===== config.mk =====
export PLATFORM = ihp-sg13g2
export DESIGN_NAME = instr_fetch_resp
export DESIGN_NICKNAME = d
export VERILOG_FILES = /design/src/rtl/instr_fetch_pkg.sv /design/src/rtl/ifr_rsp_fifo.sv /design/src/rtl/instr_fetch_resp.sv
export SDC_FILE = /design/constraint.sdc
export NUM_CORES = 1
export LEC_CHECK = 0
export BUFFER_PORTS_ARGS = -buffer_cell sg13g2_buf_2
export CAP_MARGIN = 20
export CORE_ASPECT_RATIO = 1.75
export CORE_MARGIN = 25
export CORE_UTILIZATION = 51
export DETAILED_ROUTE_END_ITERATION = 10
export PLACE_DENSITY = 0.73
export SYNTH_ARGS = -nofsm -noshare
export SYNTH_HDL_FRONTEND = slang
export SYNTH_SLANG_ARGS = --single-unit

===== constraint.sdc =====
create_clock -name clk -period 1.05 [get_ports clk]
set_input_delay 0.1575 -clock clk [delete_from_list [all_inputs] [get_ports clk]]
set_output_delay 0.1575 -clock clk [all_outputs]
set_load 0.02 [all_outputs]

===== src/rtl/instr_fetch_pkg.sv =====
// Shared types and sizes for the instruction fetch response path.
// Optional build macro: IFR_PARITY_EN (per-word even parity, rsp_err port).
package instr_fetch_pkg;

  localparam int ADDR_W         = 5;
  localparam int DATA_W         = 32;
  localparam int MEM_DEPTH      = 32;
  localparam int RSP_FIFO_DEPTH = 2;

  typedef enum logic [1:0] {
    ST_IDLE   = 2'd0,
    ST_ACTIVE = 2'd1,
    ST_FULL   = 2'd2
  } ifr_state_e;

  typedef struct packed {
    logic [ADDR_W-1:0] addr;
    logic [DATA_W-1:0] data;
    logic              err;
  } rsp_t;

  function automatic logic even_par(input logic [DATA_W-1:0] d);
    return ^d;
  endfunction

endpackage


===== src/rtl/ifr_rsp_fifo.sv =====
// Two-entry response FIFO with bypass of the read stage when empty.
// Optional build macro: none (parity handled by instr_fetch_resp).
module ifr_rsp_fifo
  import instr_fetch_pkg::*;
(
  input  logic clk,
  input  logic rst_n,
  input  logic push_i,
  input  rsp_t push_data_i,
  input  logic pop_i,
  output logic valid_o,
  output rsp_t head_o
);

  rsp_t       ent_q [RSP_FIFO_DEPTH];
  logic       wr_q;
  logic       rd_q;
  logic [1:0] cnt_q;

  logic has;
  logic do_pop;
  logic do_push;

  assign has = (cnt_q != 2'd0);
  assign do_pop = pop_i & has;
  // An empty FIFO hands the read word straight out; it only
  // needs storing if the consumer does not take it now.
  assign do_push = push_i & ~(~has & pop_i);

  always_ff @(posedge clk or negedge rst_n) begin
    if (!rst_n) begin
      for (int i = 0; i < RSP_FIFO_DEPTH; i++) begin
        ent_q[i] <= '0;
      end
      wr_q  <= 1'b0;
      rd_q  <= 1'b0;
      cnt_q <= 2'd0;
    end else begin
      if (do_push) begin
        ent_q[wr_q] <= push_data_i;
        wr_q        <= ~wr_q;
      end
      if (do_pop) begin
        rd_q <= ~rd_q;
      end
      cnt_q <= cnt_q + {1'b0, do_push} - {1'b0, do_pop};
    end
  end

  assign valid_o = has | push_i;

  always_comb begin
    head_o = '0;
    if (has) begin
      head_o = ent_q[rd_q];
    end else if (push_i) begin
      head_o = push_data_i;
    end
  end

endmodule


===== src/rtl/instr_fetch_resp.sv =====
// Instruction memory with synchronous read, load port and in-order responses.
// Optional build macro: IFR_PARITY_EN adds stored parity and rsp_err.
module instr_fetch_resp
  import instr_fetch_pkg::*;
(
  input  logic              clk,
  input  logic              reset,
  input  logic              req_valid,
  input  logic [ADDR_W-1:0] req_addr,
  output logic              req_ready,
  output logic              rsp_valid,
  output logic [DATA_W-1:0] rsp_data,
  output logic [ADDR_W-1:0] rsp_addr,
  input  logic              rsp_ready,
  input  logic              ld_en,
  input  logic [ADDR_W-1:0] ld_addr,
  input  logic [DATA_W-1:0] ld_data
`ifdef IFR_PARITY_EN
  ,
  output logic              rsp_err
`endif
);

`ifdef IFR_PARITY_EN
  localparam int MEM_W = DATA_W + 1;
`else
  localparam int MEM_W = DATA_W;
`endif

  logic [MEM_W-1:0]  mem_q [MEM_DEPTH];
  logic [MEM_W-1:0]  ld_word;
  logic [MEM_W-1:0]  rd_word_q;
  logic              rd_vld_q;
  logic [ADDR_W-1:0] rd_addr_q;
  logic              rd_err;

  ifr_state_e state_q;
  ifr_state_e state_d;

  logic acc;
  logic pop;
  rsp_t push_rsp;
  rsp_t head;
  logic f_valid;

`ifdef IFR_PARITY_EN
  assign ld_word = {even_par(ld_data), ld_data};
  assign rd_err  = rd_word_q[DATA_W] ^ even_par(rd_word_q[DATA_W-1:0]);
`else
  assign ld_word = ld_data;
  assign rd_err  = 1'b0;
`endif

  // Array is deliberately not reset so loaded code survives reset.
  always_ff @(posedge clk) begin
    if (ld_en) begin
      mem_q[ld_addr] <= ld_word;
    end
    if (acc) begin
      rd_word_q <= mem_q[req_addr];
    end
  end

  always_ff @(posedge clk or negedge reset) begin
    if (!reset) begin
      rd_vld_q  <= 1'b0;
      rd_addr_q <= '0;
      state_q   <= ST_IDLE;
    end else begin
      rd_vld_q  <= acc;
      if (acc) begin
        rd_addr_q <= req_addr;
      end
      state_q <= state_d;
    end
  end

  // Ready depends only on registered state, never on rsp_ready.
  assign req_ready = reset & ~ld_en &
                     ((state_q == ST_IDLE) | (state_q == ST_ACTIVE));
  assign acc = req_valid & req_ready;
  assign pop = rsp_valid & rsp_ready;

  always_comb begin
    state_d = ST_IDLE;
    case (state_q)
      ST_IDLE: begin
        state_d = acc ? ST_ACTIVE : ST_IDLE;
      end
      ST_ACTIVE: begin
        if (acc && !pop) begin
          state_d = ST_FULL;
        end else if (!acc && pop) begin
          state_d = ST_IDLE;
        end else begin
          state_d = ST_ACTIVE;
        end
      end
      ST_FULL: begin
        state_d = pop ? ST_ACTIVE : ST_FULL;
      end
      default: begin
        state_d = ST_IDLE;
      end
    endcase
  end

  assign push_rsp = '{addr: rd_addr_q,
                      data: rd_word_q[DATA_W-1:0],
                      err:  rd_err};

  ifr_rsp_fifo u_fifo (
    .clk         (clk),
    .rst_n       (reset),
    .push_i      (rd_vld_q),
    .push_data_i (push_rsp),
    .pop_i       (rsp_ready),
    .valid_o     (f_valid),
    .head_o      (head)
  );

  assign rsp_valid = f_valid;
  assign rsp_data  = head.data;
  assign rsp_addr  = head.addr;

`ifdef IFR_PARITY_EN
  assign rsp_err = head.err & f_valid;
`else
  logic unused_err;
  assign unused_err = head.err;
`endif

endmodule

# Word level (Yosys, flattened, before mapping)
# Memories as Yosys holds them, arrays and structs flattened. A register that Yosys moved wholly into a read port is not among the register bits.
# Index checks and enable logic that the tools add are counted.
[classes]
n_addsub = 2
n_mul = 0
div_mod_pow = 0
order_cmp = 3
eq_ne = 2
n_shift = 0
mux = 15
bitwise = 16
reduce_logical = 7
[ops]
columns = ["op", "count"]
rows = [
  ["38-bit 2-to-1 mux", 6],
  ["76-bit bitwise mux", 1],
  ["38-bit demux with 1-bit select", 1],
  ["1-bit AND", 7],
  ["2-bit one-hot mux with 3 select lines", 1],
  ["1-bit NOT", 5],
  ["2-bit greater-or-equal comparator, second input constant", 2],
  ["1-bit 2-to-1 mux", 4],
  ["2-bit 2-to-1 mux", 2],
  ["1-bit NOT with 2-bit output", 2],
  ["1-bit logical AND", 3],
  ["2-bit by 1-bit adder with 2-bit output", 1],
  ["2-bit by 1-bit == test with 1-bit output, second input constant", 1],
  ["2-bit == test, second input constant", 1],
  ["1-bit zero test", 2],
  ["2-bit zero test", 1],
  ["2-bit by 1-bit less-than comparator with 1-bit output, second input constant", 1],
  ["1-bit OR", 2],
  ["2-bit nonzero test", 1],
  ["2-bit by 1-bit subtractor with 2-bit output", 1],
]
[totals]
register_bits = 88
latchBits = 0
mem_bits_rw = 1024
mem_bits_ro = 0
in_bits = 47
out_inout_bits = 39
mem_count = 1
[memory_table]
columns = ["name", "depth", "width", "rd", "rd_ports_with_merged_regs", "write_ports", "line_no", "text"]
rows = [
  ["mem_q", 32, 32, 1, 1, 1, "instr_fetch_resp.sv:30", "logic [MEM_W-1:0] mem_q [MEM_DEPTH];"],
]

# Depth between registers and ports, before layout
# Gate-level depths: netlist of the first run.
[depth]
ltp_word = 9
depth_mapped = 8
depth_no_buf = 5

# Cells and area by module
# From an unflattened synthesis of the first run, not the netlist that was laid out.
[hier_totals]
hier_cells = 3514
area_unflattened_um2 = 99310.2
[by_module_without_submodules]
columns = ["module", "n_inst", "cells_per_inst", "area_each_um2", "seq_area_each_um2"]
rows = [
  ["instr_fetch_resp", 1, 3153, 92038.1, 52124.1],
  ["ifr_rsp_fifo", 1, 361, 7272.1, 3919.1],
]

# Least setup slack after synthesis of the first run
# OpenSTA, ideal clock, no wires.
[synth_path]
path_type = "input-to-reg"
from = "input req_addr[0]"
to = "register rd_word_q[12] (read register of mem_q)"
t_arrival_ps = 940
slack_ps = -15
path_stages = 8
path_buffers = 3
path_cell_list = "buf_8 > buf_8 > buf_8 > mux4_1 > mux2_1 > mux2_1 > nand2_1 > nand3_1"
[synth_lines]
columns = ["element", "line_no", "text"]
rows = [
  ["start, declared", "instr_fetch_resp.sv:9", "input logic [ADDR_W-1:0] req_addr,"],
  ["end, declared", "instr_fetch_resp.sv:32", "logic [MEM_W-1:0] rd_word_q;"],
]

# Worst setup path after layout of the first run
[layout_path]
from = "register u_fifo.cnt_q[0]"
to = "output rsp_data[21]"
[layout_via]
elab_chain_cells = 2
[layout_lines]
columns = ["element", "line_no", "text"]
rows = [
  ["start, declared", "ifr_rsp_fifo.sv:18", "logic [1:0] cnt_q;"],
  ["start signal, assigned", "ifr_rsp_fifo.sv:46", "cnt_q <= cnt_q + {1'b0, do_push} - {1'b0, do_pop};"],
  ["2-bit nonzero test", "ifr_rsp_fifo.sv:24", "assign has = (cnt_q != 2'd0);"],
  ["38-bit 2-to-1 mux", "ifr_rsp_fifo.sv:54", "if (has) begin"],
  ["end, declared", "instr_fetch_resp.sv:12", "output logic [DATA_W-1:0] rsp_data,"],
]
# No other way between the ends.

==> key figures, run 1 <==
Run status
  – Outcome: finished, violations left
  – Violated checks: max-fanout violations, negative setup slack

Die
  – Die span in x: 381 µm
  – Die area: 0.239 mm²
  – Starting Density: between 50% and 60%
  – IO Count: 86
  – Core area: 0.190 mm²
  – TAP cells: 0
  – # rows: 152
  – Die height: 629 µm

Placement
  – HPWL Detailed: 153000 µm
  – I/O Buffers: 85
  – DP Area: 0.112 mm²
  – Routability cong.: 0.474

STA
  – Pins over their slew limit: 0
  – Tmin final: 1.47 ns
  – Fin crit share: 140%
  – # setup viols final: between 100 and 150
  – Final WS setup: -0.419 ns
  – Max Freq: 681 MHz
  – Setup repair after global routing missed its margin: yes
  – Relative slew slack: about 90%
  – Hold Slack: roughly 0.15 ns
  – Clock skew: around 0.019 ns
  – Fin. Hold Viols: 0
  – Worst-Margin Slew: 0.262 ns
  – Max-fanout violation count: 1

GRT
  – Initial antenna violation count: 2
  – Largest net degree at the start of global routing: 17
  – First-pass GRT wire length: 291000 µm
  – Total GRT Usage: 10.9%
  – Vias in the first global route: 34032
  – Grt total ovfl: 0

Detailed routing
  – Final WL: roughly 200000 µm
  – Vias/cell: 6.20
  – DR vias: 32143
  – Per-cell routed wire length: 39.4 µm
  – DR iter-0 viols: 1929
  – Number of iterations in the first detailed-routing pass: 5
  – DRT antenna net count: 0
  – Post-route DRC violation count: 0

Worst setup path
  – Critical path class: register to output port
  – Crit path DAT: 1.31 ns
  – Crit path to: rsp_data[21]
  – Maximum fanout along the worst path: 7
  – R2R Path End: rd_word_q[15]$_DFFE_PP_
  – Setup crit start kind: register
  – R2R setup slack: -0.17 ns
  – Worst path required time: 0.89 ns
  – Crit path from: u_fifo.cnt_q[0]$_DFF_PN0_
  – R2r startpoint: state_q[1]$_DFF_PN0_
  – Reg2reg path depth: 9
  – Crit end category: output port

Power and ir drop
  – Pwr/cell area: about 1100 mW/mm²
  – Peak VDD IR: 0.0212 V
  – Lkg Pwr: 5320 nW
  – Overall power: 0.132 W

Finish
  – Fin area: between 0.1 and 0.15 mm²
  – Final Util: between 60% and 70%
  – Syn-to-layout area delta: 26.5%
  – Share of cells above drive strength 1: between 10% and 20%
  – Antenna cell count: 0
  – Nets: 5217

Clocking
  – Skew-Pair Late Insertion Delay: 0.43 ns
  – Root Buffer Master: buf_16
  – TritonCTS clock tree: built
  – Htree depth: 5
  – TritonCTS Buffers: 192
  – Reg clk slew, reported paths: 0.02 ns
  – Clock Path Buffers: 4
  – Clock sinks: ~1100

Run
  – Max cap viols: 0

Hold path
  – Hold crit path type: input pin to asynchronous set/reset pin

Yosys
  – Sequential area share after synthesis: 57.3%
  – Most frequent cells after synthesis: 1231 x mux2_1, 1142 x dfrbpq_1, 261 x mux4_1
  – Area leader, netlist: dfrbpq_1
  – Syn Inst Count: between 3000 and 4000
  – Most instantiated library cell after synthesis: mux2_1
  – Yosys cell types: 36
  – Mean Syn Cell Area: ~29 µm²
  – Synth warn: 1
  – Ys flop type: dfrbpq_1
  – Seq cells post-synth: 1142
  – Mapped cell area: 0.0976 mm²
  – Largest cells by area after synthesis: dfrbpq_1 57%, mux2_1 23%, mux4_1 10%
  – Yosys top cell area share: 57.3%
routing by layer:
layer / global-route usage, % / up-vias / routed length [µm]
Metal5: 0 / - / 43
Metal4: 0.312 / 6 / 4950
Metal3: 15.8 / 536 / 81100
Metal2: 28.6 / 15344 / 118000
Metal1: - / 16257 / -
through the flow:
step / worst slack (ns) / setup TNS [ns] / cells
after global placement: -0.527 / -225.08 / 4896
after global routing: -0.609 / -29.62 / 5184
after floorplan: -0.00733 / -0.118 / 4476
final: -0.419 / -18.59 / 5184
after CTS: -0.518 / -19.56 / 5156
after detailed placement: -0.514 / -249.30 / 4897
layout by cell type (no fill, tap or decap), types with 6 or more instances in the layout:
master and instances:
nand3_1 62, buf_8 196, buf_2 179, nor2b_2 7, nor2_2 6, o21ai_1 46, buf_16 305, dfrbpq_1 1136
dlygate4sd3_1 33, buf_1 328, dfrbpq_2 6, buf_4 60, nand2_1 45, tiehi 1056, a22oi_1 42, mux2_1 1231
nor2b_1 38, nor2_1 40, mux4_1 261, nand2_2 20, a21oi_1 38
sequential cells by signal (all words and copies together), names as in the netlist:
signal,flops
u_fifo.wr_q,1
u_fifo.cnt_q,2
u_fifo.ent_q,74
mem_q,1024
rd_vld_q,1
rd_addr_q,5
rd_word_q,32
state_q,2
u_fifo.rd_q,1
critical path, cell delays in order, from the launching register on:
cell and delay (ns):
dfrbpq_2 0.18, nor2_2 0.12, buf_8 0.14, buf_1 0.09
buf_8 0.08, nand3_1 0.09, o21ai_1 0.07, buf_2 0.13
kinds of logic after synthesis:
logic type	share of synthesized area, %
muxes	33.1
DFF	57.3
buffers and inverters	5.97
and+or+nand+nor	2.29
AOI/OAI and AO/OA	1.31
xor gates and xnor gates	0.0446
other	0.00743
area by class of cell:
cell class | count | area (µm²)
Fill cell | 8013 | 66300
Sequential cell | 1142 | 56000
Multi-Input combinational cell | 1878 | 35900
Timing Repair Buffer | 894 | 14500
Clock buffer | 207 | 9390
Tie cell | 1056 | 7660
Inverter | 6 | 54.4
Clock inverter | 1 | 7.26
where the power goes:
group / switching, W / internal (W)
clock network: 0.0138 / 0.0287
registers: 0.00377 / 0.0712
logic: 0.00531 / 0.00900
total: 0.0229 / 0.109
repair_timing:
item | in CTS | in global routing
setup buffers | 26 | 32
hold buffers | 33 | 0
endpoints found under the hold margin | 223 | 0
gates resized for setup | 78 | 68
pin swaps | 36 | 39
endpoints found under the setup margin | 79 | 134
how the worst min path moves through the flow:
stage / start / end / cells past startpoint
global route: ld_data[26] / mem_q[9][26]$_DFFE_PP_ / 3
CTS: req_valid / rd_vld_q$_DFF_PN0_ / 5
floorplan: reset / rd_addr_q[0]$_DFFE_PN0P_ / 0
detailed placement: u_fifo.wr_q$_DFFE_PN0P_ / u_fifo.wr_q$_DFFE_PN0P_ / 1
finish: reset / rd_addr_q[3]$_DFFE_PN0P_ / 2
global placement: u_fifo.wr_q$_DFFE_PN0P_ / u_fifo.wr_q$_DFFE_PN0P_ / 1
No activity file was read; power rests on OpenSTA's default activity.
==> run 2: changes to the inputs <==
--- a/config.mk
+++ b/config.mk
@@ -5,13 +5,14 @@
 export SDC_FILE = /design/constraint.sdc
 export NUM_CORES = 1
 export LEC_CHECK = 0
+export ABC_AREA = 1
 export BUFFER_PORTS_ARGS = -buffer_cell sg13g2_buf_2
 export CAP_MARGIN = 20
 export CORE_ASPECT_RATIO = 1.75
 export CORE_MARGIN = 25
 export CORE_UTILIZATION = 51
 export DETAILED_ROUTE_END_ITERATION = 10
-export PLACE_DENSITY = 0.73
+export PLACE_DENSITY = 0.72
 export SYNTH_ARGS = -nofsm -noshare
 export SYNTH_HDL_FRONTEND = slang
 export SYNTH_SLANG_ARGS = --single-unit
==> run 2 against run 1 <==
Against the previous run:
- the run still ends with max-fanout violations, negative setup slack unresolved
- combinational power is 17% higher
- power increased by 1.4%
- sequential power down 1%
- area after synthesis grew 6.6%
- via count rose by 59%
- non-clock buffer count grew 419
- register-to-register slack got worse by 0.09 ns
- die area rose by 5.9%
- maximum frequency increased by 2.7%
- clock skew barely moved
- synthesized cell count increased by 86%
- setup slack better by 0.039 ns
- critical path type unchanged
==> key figures, run 2 <==
Yosys
  – Seq cells post-synth: 1142 (unchanged)
  – Mean Syn Cell Area: 16.3 µm² (-43%)
  – Sequential area share after synthesis: 53.8% (-3.5 points)
  – Most frequent cells after synthesis: 1557 x o21ai_1, 1423 x nand2_1, 1142 x dfrbpq_1
  – Synth warn: 1 (unchanged)
  – Yosys cell types: 28 (-22%)
  – Mapped cell area: 0.104 mm² (+6.6%)
  – Yosys top cell area share: 53.8% (-3.5 points)
  – Ys flop type: dfrbpq_1
  – Area leader, netlist: dfrbpq_1
  – Largest cells by area after synthesis: dfrbpq_1 54%, o21ai_1 14%, nand2_1 9.9%
  – Syn Inst Count: 6370 (+86%)
  – Most instantiated library cell after synthesis: o21ai_1

Worst setup path
  – Critical Path Max Stage Delay: 0.19 ns (about the same)
  – Maximum fanout along the worst path: 4 (-3)
  – Setup crit start kind: register
  – Highest-delay cell along the critical path: dfrbpq_2
  – CP most frequent cell: buf_8
  – Reg2reg path depth: 11 (+2)
  – CP Cell Sequence: nor2_2, nand2_2, buf_8, buf_8, o21ai_1, buf_2
  – R2R Path End: rd_word_q[26]$_DFFE_PP_
  – Critical path class: register to output port
  – Worst path required time: 0.89 ns (about the same)
  – Crit path DAT: 1.27 ns (-0.04 ns)
  – R2R setup slack: -0.26 ns (-0.09 ns)
  – Crit end category: output port
  – R2r startpoint: state_q[1]$_DFF_PN0_

STA
  – Final WS setup: -0.380 ns (+0.0392 ns)
  – # setup viols final: 162 (+18%)
  – Max Freq: 699 MHz (+2.7%)
  – Tmin final: 1.43 ns (-0.0392 ns)
  – Fin crit share: 136% (-3.7 points)
  – Max-fanout violation count: 1 (unchanged)
  – Relative slew slack: 86.1% (-3.5 points)
  – Worst-Margin Slew: 0.349 ns (+0.0871 ns)
  – Pins over their slew limit: 0 (unchanged)
  – Setup repair after global routing missed its margin: yes
  – Fin. Hold Viols: 0 (unchanged)
  – Clock skew: 0.0181 ns (-0.000444 ns)
  – Hold Slack: 0.107 ns (-0.0394 ns)

Finish
  – Max reg flops: 1024 (unchanged)
  – Final Util: 64.3% (-0.80 points)
  – Commonest cells after routing, fill and taps aside: 1557 x o21ai_1, 1388 x nand2_1, 1139 x dfrbpq_1, 1056 x tiehi, 488 x nand3_1
  – Nets: 8386 (+61%)
  – Syn-to-layout area delta: 24.9%
  – Most common cell after layout, fill and taps aside: o21ai_1
  – Share of cells above drive strength 1: 13.8% (-1.6 points)
  – Largest reg by FF count: mem_q
  – Biggest regs: mem_q: 1024 flops, u_fifo.ent_q: 74 flops, rd_word_q: 32 flops

GRT
  – Initial antenna violation count: 2 (unchanged)
  – Largest net degree at the start of global routing: 17 (unchanged)
  – First-pass GRT wire length: 362000 µm (+24%)
  – Vias in the first global route: 47857 (+41%)
  – Grt total ovfl: 0 (unchanged)
  – Total GRT Usage: 12.3% (+1.4 points)

Detailed routing
  – Final WL: 246000 µm (+20%)
  – Vias/cell: 6.10 (-1.6%)
  – DR vias: 50948 (+59%)
  – DR iter-0 viols: 3792 (+97%)
  – DRT antenna net count: 0 (unchanged)
  – Per-cell routed wire length: 29.4 µm (-25%)
  – Post-route DRC violation count: 0 (unchanged)
  – Number of iterations in the first detailed-routing pass: 5 (unchanged)

Clocking
  – Clock sinks: 1142 (unchanged)
  – Skew-Pair Late Insertion Delay: 0.43 ns (about the same)
  – TritonCTS clock tree: built
  – Reg clk slew, reported paths: 0.02 ns (about the same)
  – TritonCTS Buffers: 192 (unchanged)
  – Root Buffer Master: buf_16
  – Clock Path Buffers: 4 (unchanged)
  – Htree depth: 5 (unchanged)

Die
  – Starting Density: 51.5% (about the same)
  – # rows: 157 (+3.3%)
  – Core area: 0.202 mm² (+6.6%)
  – Die height: 648 µm (+3.0%)
  – TAP cells: 0 (unchanged)
  – Die area: 0.253 mm² (+5.9%)
  – Die span in x: 391 µm (+2.8%)
  – IO Count: 86 (unchanged)

Run
  – Max cap viols: 0 (unchanged)

Hold path
  – Hold crit path type: input pin to register
  – WHS Endpoint: mem_q[5][21]$_DFFE_PP_
  – WHS Path Cells: 3
  – Hold Path Origin: ld_data[21]

Run status
  – Violated checks: max-fanout violations, negative setup slack
  – Outcome: finished, violations left

Power and ir drop
  – Pwr/cell area: 1030 mW/mm² (-3.7%)
  – Lkg Pwr: 5550 nW (+4.3%)
  – Peak VDD IR: 0.0527 V (+150%)

Placement
  – Routability cong.: 0.506 (+6.8%)
  – HPWL Detailed: 186000 µm (+22%)
  – Pre-CTS setup slack: -0.487 ns (+0.0271 ns)
  – I/O Buffers: 85 (unchanged)
[run 2: cell type report]
type                            count  area (µm²)
Clock buffer                      207        9390
Fill cell                        9726       72200
Antenna cell                        1        5.44
Tie cell                         1056        7660
Inverter                          425        2350
Timing Repair Buffer             1313       18900
Multi-Input combinational cell   4209       35800
Sequential cell                  1142       56000
Clock inverter                      1        7.26
[run 2: worst max path at each step]
stage / start / end / slack (ns) / cells after the start
CTS: u_fifo.cnt_q[1]$_DFF_PN0_ / rsp_data[3] / -0.48 / 6
global placement: req_addr[2] / rd_word_q[13]$_DFFE_PP_ / -0.41 / 11
global route: u_fifo.cnt_q[0]$_DFF_PN0_ / rsp_addr[1] / -0.57 / 6
detailed placement: req_addr[2] / rd_word_q[17]$_DFFE_PP_ / -0.49 / 14
finish: u_fifo.cnt_q[0]$_DFF_PN0_ / rsp_addr[1] / -0.38 / 6
floorplan: req_addr[2] / rd_word_q[14]$_DFFE_PP_ / 0.04 / 12
[run 2: timing repair]
| item | CTS | global route |
|---|---|---|
| pin swaps | 41 | 37 |
| hold buffers | 17 | 1 |
| endpoints found under the setup margin | 86 | 153 |
| setup buffers | 38 | 32 |
| gates cloned | 0 | 0 |
| endpoints found under the hold margin | 51 | 3 |
| resized for setup | 110 | 57 |
[run 2: critical path: cells and delay by family, from the launching register on]
| kind | cells | cell delay, ns |
|---|---|---|
| and+or+nand+nor | 2 | 0.20 |
| AOI/OAI and AO/OA | 1 | 0.13 |
| DFF | 1 | 0.19 |
| buffers and inverters | 3 | 0.34 |
[run 2: layer usage]
metal	GRT usage [%]	vias to the layer above	routed length [µm]
Metal1	-	24906	-
Metal2	32.3	23758	131000
Metal3	17.2	2272	94900
Metal4	1.26	12	19600
Metal5	0	-	52
[run 2: through the flow]
step	TNS (ns)	instance area (µm²)	std cells	total power, W
CTS	-21.75	129000	8339	0.133
global placement	-213.90	119000	8077	0.0893
global route	-36.42	130000	8354	0.138
detailed placement	-227.43	119000	8083	0.0901
floorplan	0	112000	7425	0.0841
finish	-23.75	130000	8354	0.134
[run 2: cell families (layout without fill, tap and decap cells)]
logic type / Yosys count / count (layout) / synth area share, %
and+or+nand+nor: 2283 / 2283 / 17.4
AOI/OAI and AO/OA: 1923 / 1923 / 16.8
DFF: 1142 / 1142 / 53.8
buffers and inverters: 1018 / 1946 / 12.0
xor gates and xnor gates: 3 / 3 / 0.0418
other: 1 / 1057 / 0.00697
[run 2: power by group]
group / internal (W) / total [W] / switching [W]
Clock: 0.0287 / 0.0427 / 0.0140
Sequential: 0.0708 / 0.0741 / 0.00330
Combinational: 0.00747 / 0.0168 / 0.00935
Total: 0.107 / 0.134 / 0.0267
==> run 3: changes to the inputs <==
==> constraint.sdc (replaced) <==
create_clock -name clk -period 1.2 [get_ports clk]
set_input_delay 0.18 -clock clk [delete_from_list [all_inputs] [get_ports clk]]
set_output_delay 0.18 -clock clk [all_outputs]
set_load 0.02 [all_outputs]
==> run 3 against run 2 <==
Against the previous run:
- the flow still finishes with violations (max-fanout violations, negative setup slack)
- final area decreased by 1.5%
- non-clock buffer count decreased by 50
- via count decreased by 0.70%
- worst hold slack got worse by 0.0042 ns
- register-to-register slack improved by 0.22 ns
- cell count decreased by 0.61%
- critical path type unchanged
- largest cell class unchanged
==> key figures, run 3 (same netlist as run 2, synthesis figures left out) <==
Detailed routing
  – Vias/cell: 6.09 (about the same)
  – Final WL: 246000 µm (+0.22%)
  – Per-cell routed wire length: 29.6 µm (+0.84%)
  – WL Metal3: 95200 µm (+0.40%)
  – DR vias: 50590 (-0.70%)
  – DR iter-0 viols: 3768 (-0.63%)
  – Metal2 wire length: 132000 µm (+0.64%)
  – Metal4 wire len: 18900 µm (-3.7%)
  – Post-route DRC violation count: 0 (unchanged)
  – DRT antenna net count: 0 (unchanged)
  – Number of iterations in the first detailed-routing pass: 5 (unchanged)

Die
  – Starting Density: 51.5% (unchanged)
  – Die area: 0.253 mm² (unchanged)
  – Die height: 648 µm (unchanged)
  – TAP cells: 0 (unchanged)
  – Die span in x: 391 µm (unchanged)
  – Core area: 0.202 mm² (unchanged)
  – IO Count: 86 (unchanged)
  – # rows: 157 (unchanged)

Placement
  – DP Area: 0.118 mm² (-0.84%)
  – HPWL Detailed: 187000 µm (+0.68%)
  – Routability cong.: 0.497 (-1.8%)
  – I/O Buffers: 85 (unchanged)

Clocking
  – Root Buffer Master: buf_16
  – TritonCTS clock tree: built
  – Clock Path Buffers: 4 (unchanged)
  – Htree depth: 5 (unchanged)
  – Clock sinks: 1142 (unchanged)
  – Reg clk slew, reported paths: 0.03 ns (about the same)
  – Skew-Pair Late Insertion Delay: 0.43 ns (about the same)
  – TritonCTS Buffers: 192 (unchanged)

Worst setup path
  – Maximum fanout along the worst path: 5 (+1)
  – Crit path DAT: 1.29 ns (+0.02 ns)
  – Setup crit start kind: register
  – CP most frequent cell: buf_2
  – Critical Path Max Stage Delay: 0.18 ns (about the same)
  – Crit end category: output port
  – Critical path class: register to output port
  – CP Cell Sequence: nor2_2, nand2_2, buf_8, buf_2, o21ai_1, buf_2
  – Highest-delay cell along the critical path: dfrbpq_1
  – Worst path required time: 1.02 ns (+0.13 ns)

GRT
  – GR Metal4 Demand/Resource: 1.13% (-0.13 points)
  – Vias in the first global route: 47829 (-0.059%)
  – Total GRT Usage: 12.3% (about the same)
  – Largest net degree at the start of global routing: 17 (unchanged)
  – Most Used Layer, Global Route: Metal2
  – Grt total ovfl: 0 (unchanged)
  – Initial antenna violation count: 3 (+1)
  – Metal3 Resource Use GR: 17.0% (-0.15 points)
  – First-pass GRT wire length: 362000 µm (about the same)
  – Metal2 Use GR: 32.6% (+0.29 points)

Run
  – Max cap viols: 0 (unchanged)

STA
  – Fin crit share: 123%
  – Setup repair after global routing missed its margin: yes
  – Worst-Margin Slew: 0.379 ns (+0.0298 ns)
  – Max Freq: 680 MHz
  – Relative slew slack: 84.9% (-1.2 points)
  – Max-fanout violation count: 1 (unchanged)
  – Tmin final: between 1 and 1.5 ns
  – Hold Slack: 0.103 ns (-0.00421 ns)
  – Fin. Hold Viols: 0 (unchanged)
  – Final WS setup: -0.270 ns (+0.110 ns)
  – Pins over their slew limit: 0 (unchanged)
  – Clock skew: 0.0208 ns (+0.00270 ns)
  – # setup viols final: 46 (-72%)

Finish
  – Max reg flops: 1024 (unchanged)
  – Biggest regs: mem_q: 1024 flops, u_fifo.ent_q: 74 flops, rd_word_q: 32 flops
  – Most common cell after layout, fill and taps aside: o21ai_1
  – Fin area: 0.128 mm² (-1.5%)
  – Largest reg by FF count: mem_q
  – Commonest cells after routing, fill and taps aside: 1557 x o21ai_1, 1414 x nand2_1, 1139 x dfrbpq_1, 1056 x tiehi, 488 x nand3_1
  – Share of cells above drive strength 1: 12.9% (-0.88 points)
  – Final Util: 63.3% (-0.97 points)
  – Antenna cell count: 0 (-1)
  – Syn-to-layout area delta: 23.0%
  – Nets: 8336 (-0.60%)
  – Fillers: 9907 (+1.9%)

Run status
  – Violated checks: max-fanout violations, negative setup slack
  – Outcome: finished, violations left

Power and ir drop
  – Peak VDD IR: 0.0504 V (-4.3%)
  – Flop pwr share: 55.8% (+0.3 points)
  – Lkg Pwr: 5610 nW (+1.1%)
  – Cell Int Power: 0.0932 W (-13%)
  – Net Sw Frac: 19.9% (-0.064 points)
  – Clock share of power: 32.0% (about the same)
  – Pwr/cell area: 908 mW/mm² (-12%)
  – Sw Pwr: 0.0231 W (-13%)
  – Comb pwr share: 12.2% (-0.4 points)

Hold path
  – Hold crit path type: input pin to register
[run 3: routing by layer]
metal	part of all wire [%]	up-vias
Metal4	7.7	19
Metal5	0.043	-
Metal3	39	2129
Metal1	-	24786
Metal2	54	23656
[run 3: what timing repair did]
item                                   CTS  global route
hold buffers                            14             3
setup buffers                           11             8
pin swaps                                9            28
endpoints found under the hold margin   36             6
setup endpoints to repair               70            83
gates resized for setup                 36            42
[run 3: power groups by stage]
stage | Combinational, W | Sequential [W] | Clock [W]
floorplan | 0.00957 | 0.0640 | 0
global placement | 0.0130 | 0.0650 | 0
detailed placement | 0.0135 | 0.0652 | 0
CTS | 0.0139 | 0.0648 | 0.0372
global route | 0.0158 | 0.0654 | 0.0386
finish | 0.0142 | 0.0649 | 0.0373
[run 3: per-stage QoR]
| stage | TNS [ns] | instances | power, W | setup slack [ns] |
|---|---|---|---|---|
| after floorplan | 0 | 7425 | 0.0736 | 0.163 |
| after global placement | -77.66 | 8055 | 0.0779 | -0.335 |
| after detailed placement | -112.65 | 8061 | 0.0787 | -0.807 |
| after CTS | -11.67 | 8294 | 0.116 | -0.366 |
| after global routing | -15.06 | 8303 | 0.120 | -0.441 |
| final | -8.19 | 8303 | 0.116 | -0.270 |
[run 3: final cells by class]
type / instances / area [µm²] / share of cell area [%]
Multi-Input combinational cell: 4209 / 35700 / 27.8
Tie cell: 1056 / 7660 / 5.99
Sequential cell: 1142 / 56000 / 43.7
Inverter: 425 / 2340 / 1.83
Timing Repair Buffer: 1263 / 17000 / 13.3
Clock buffer: 207 / 9390 / 7.33
Clock inverter: 1 / 7.26 / 0.00567
[run 3: worst paths after layout]
kind	start	end	slack [ns]	cells past startpoint
worst max-delay path	u_fifo.cnt_q[0]$_DFF_PN0_	rsp_data[8]	-0.27	6
worst min-delay path	ld_data[0]	mem_q[25][0]$_DFFE_PP_	0.10	3
worst max register to register	state_q[1]$_DFF_PN0_	rd_word_q[27]$_DFFE_PP_	-0.04	10
worst min register to register	state_q[0]$_DFF_PN0_	state_q[0]$_DFF_PN0_	0.27	1
max in group asynchronous	reset	u_fifo.ent_q[18]$_DFFE_PN0P_	0.38	5
min in group asynchronous	reset	u_fifo.ent_q[34]$_DFFE_PN0P_	0.12	2
[run 3: worst max-delay path: cells and delay by family, from the launching register on]
kind / cells / cell delay, ns
compound gates: 1 / 0.14
buf+inv: 3 / 0.34
flops: 1 / 0.18
simple gates: 2 / 0.20
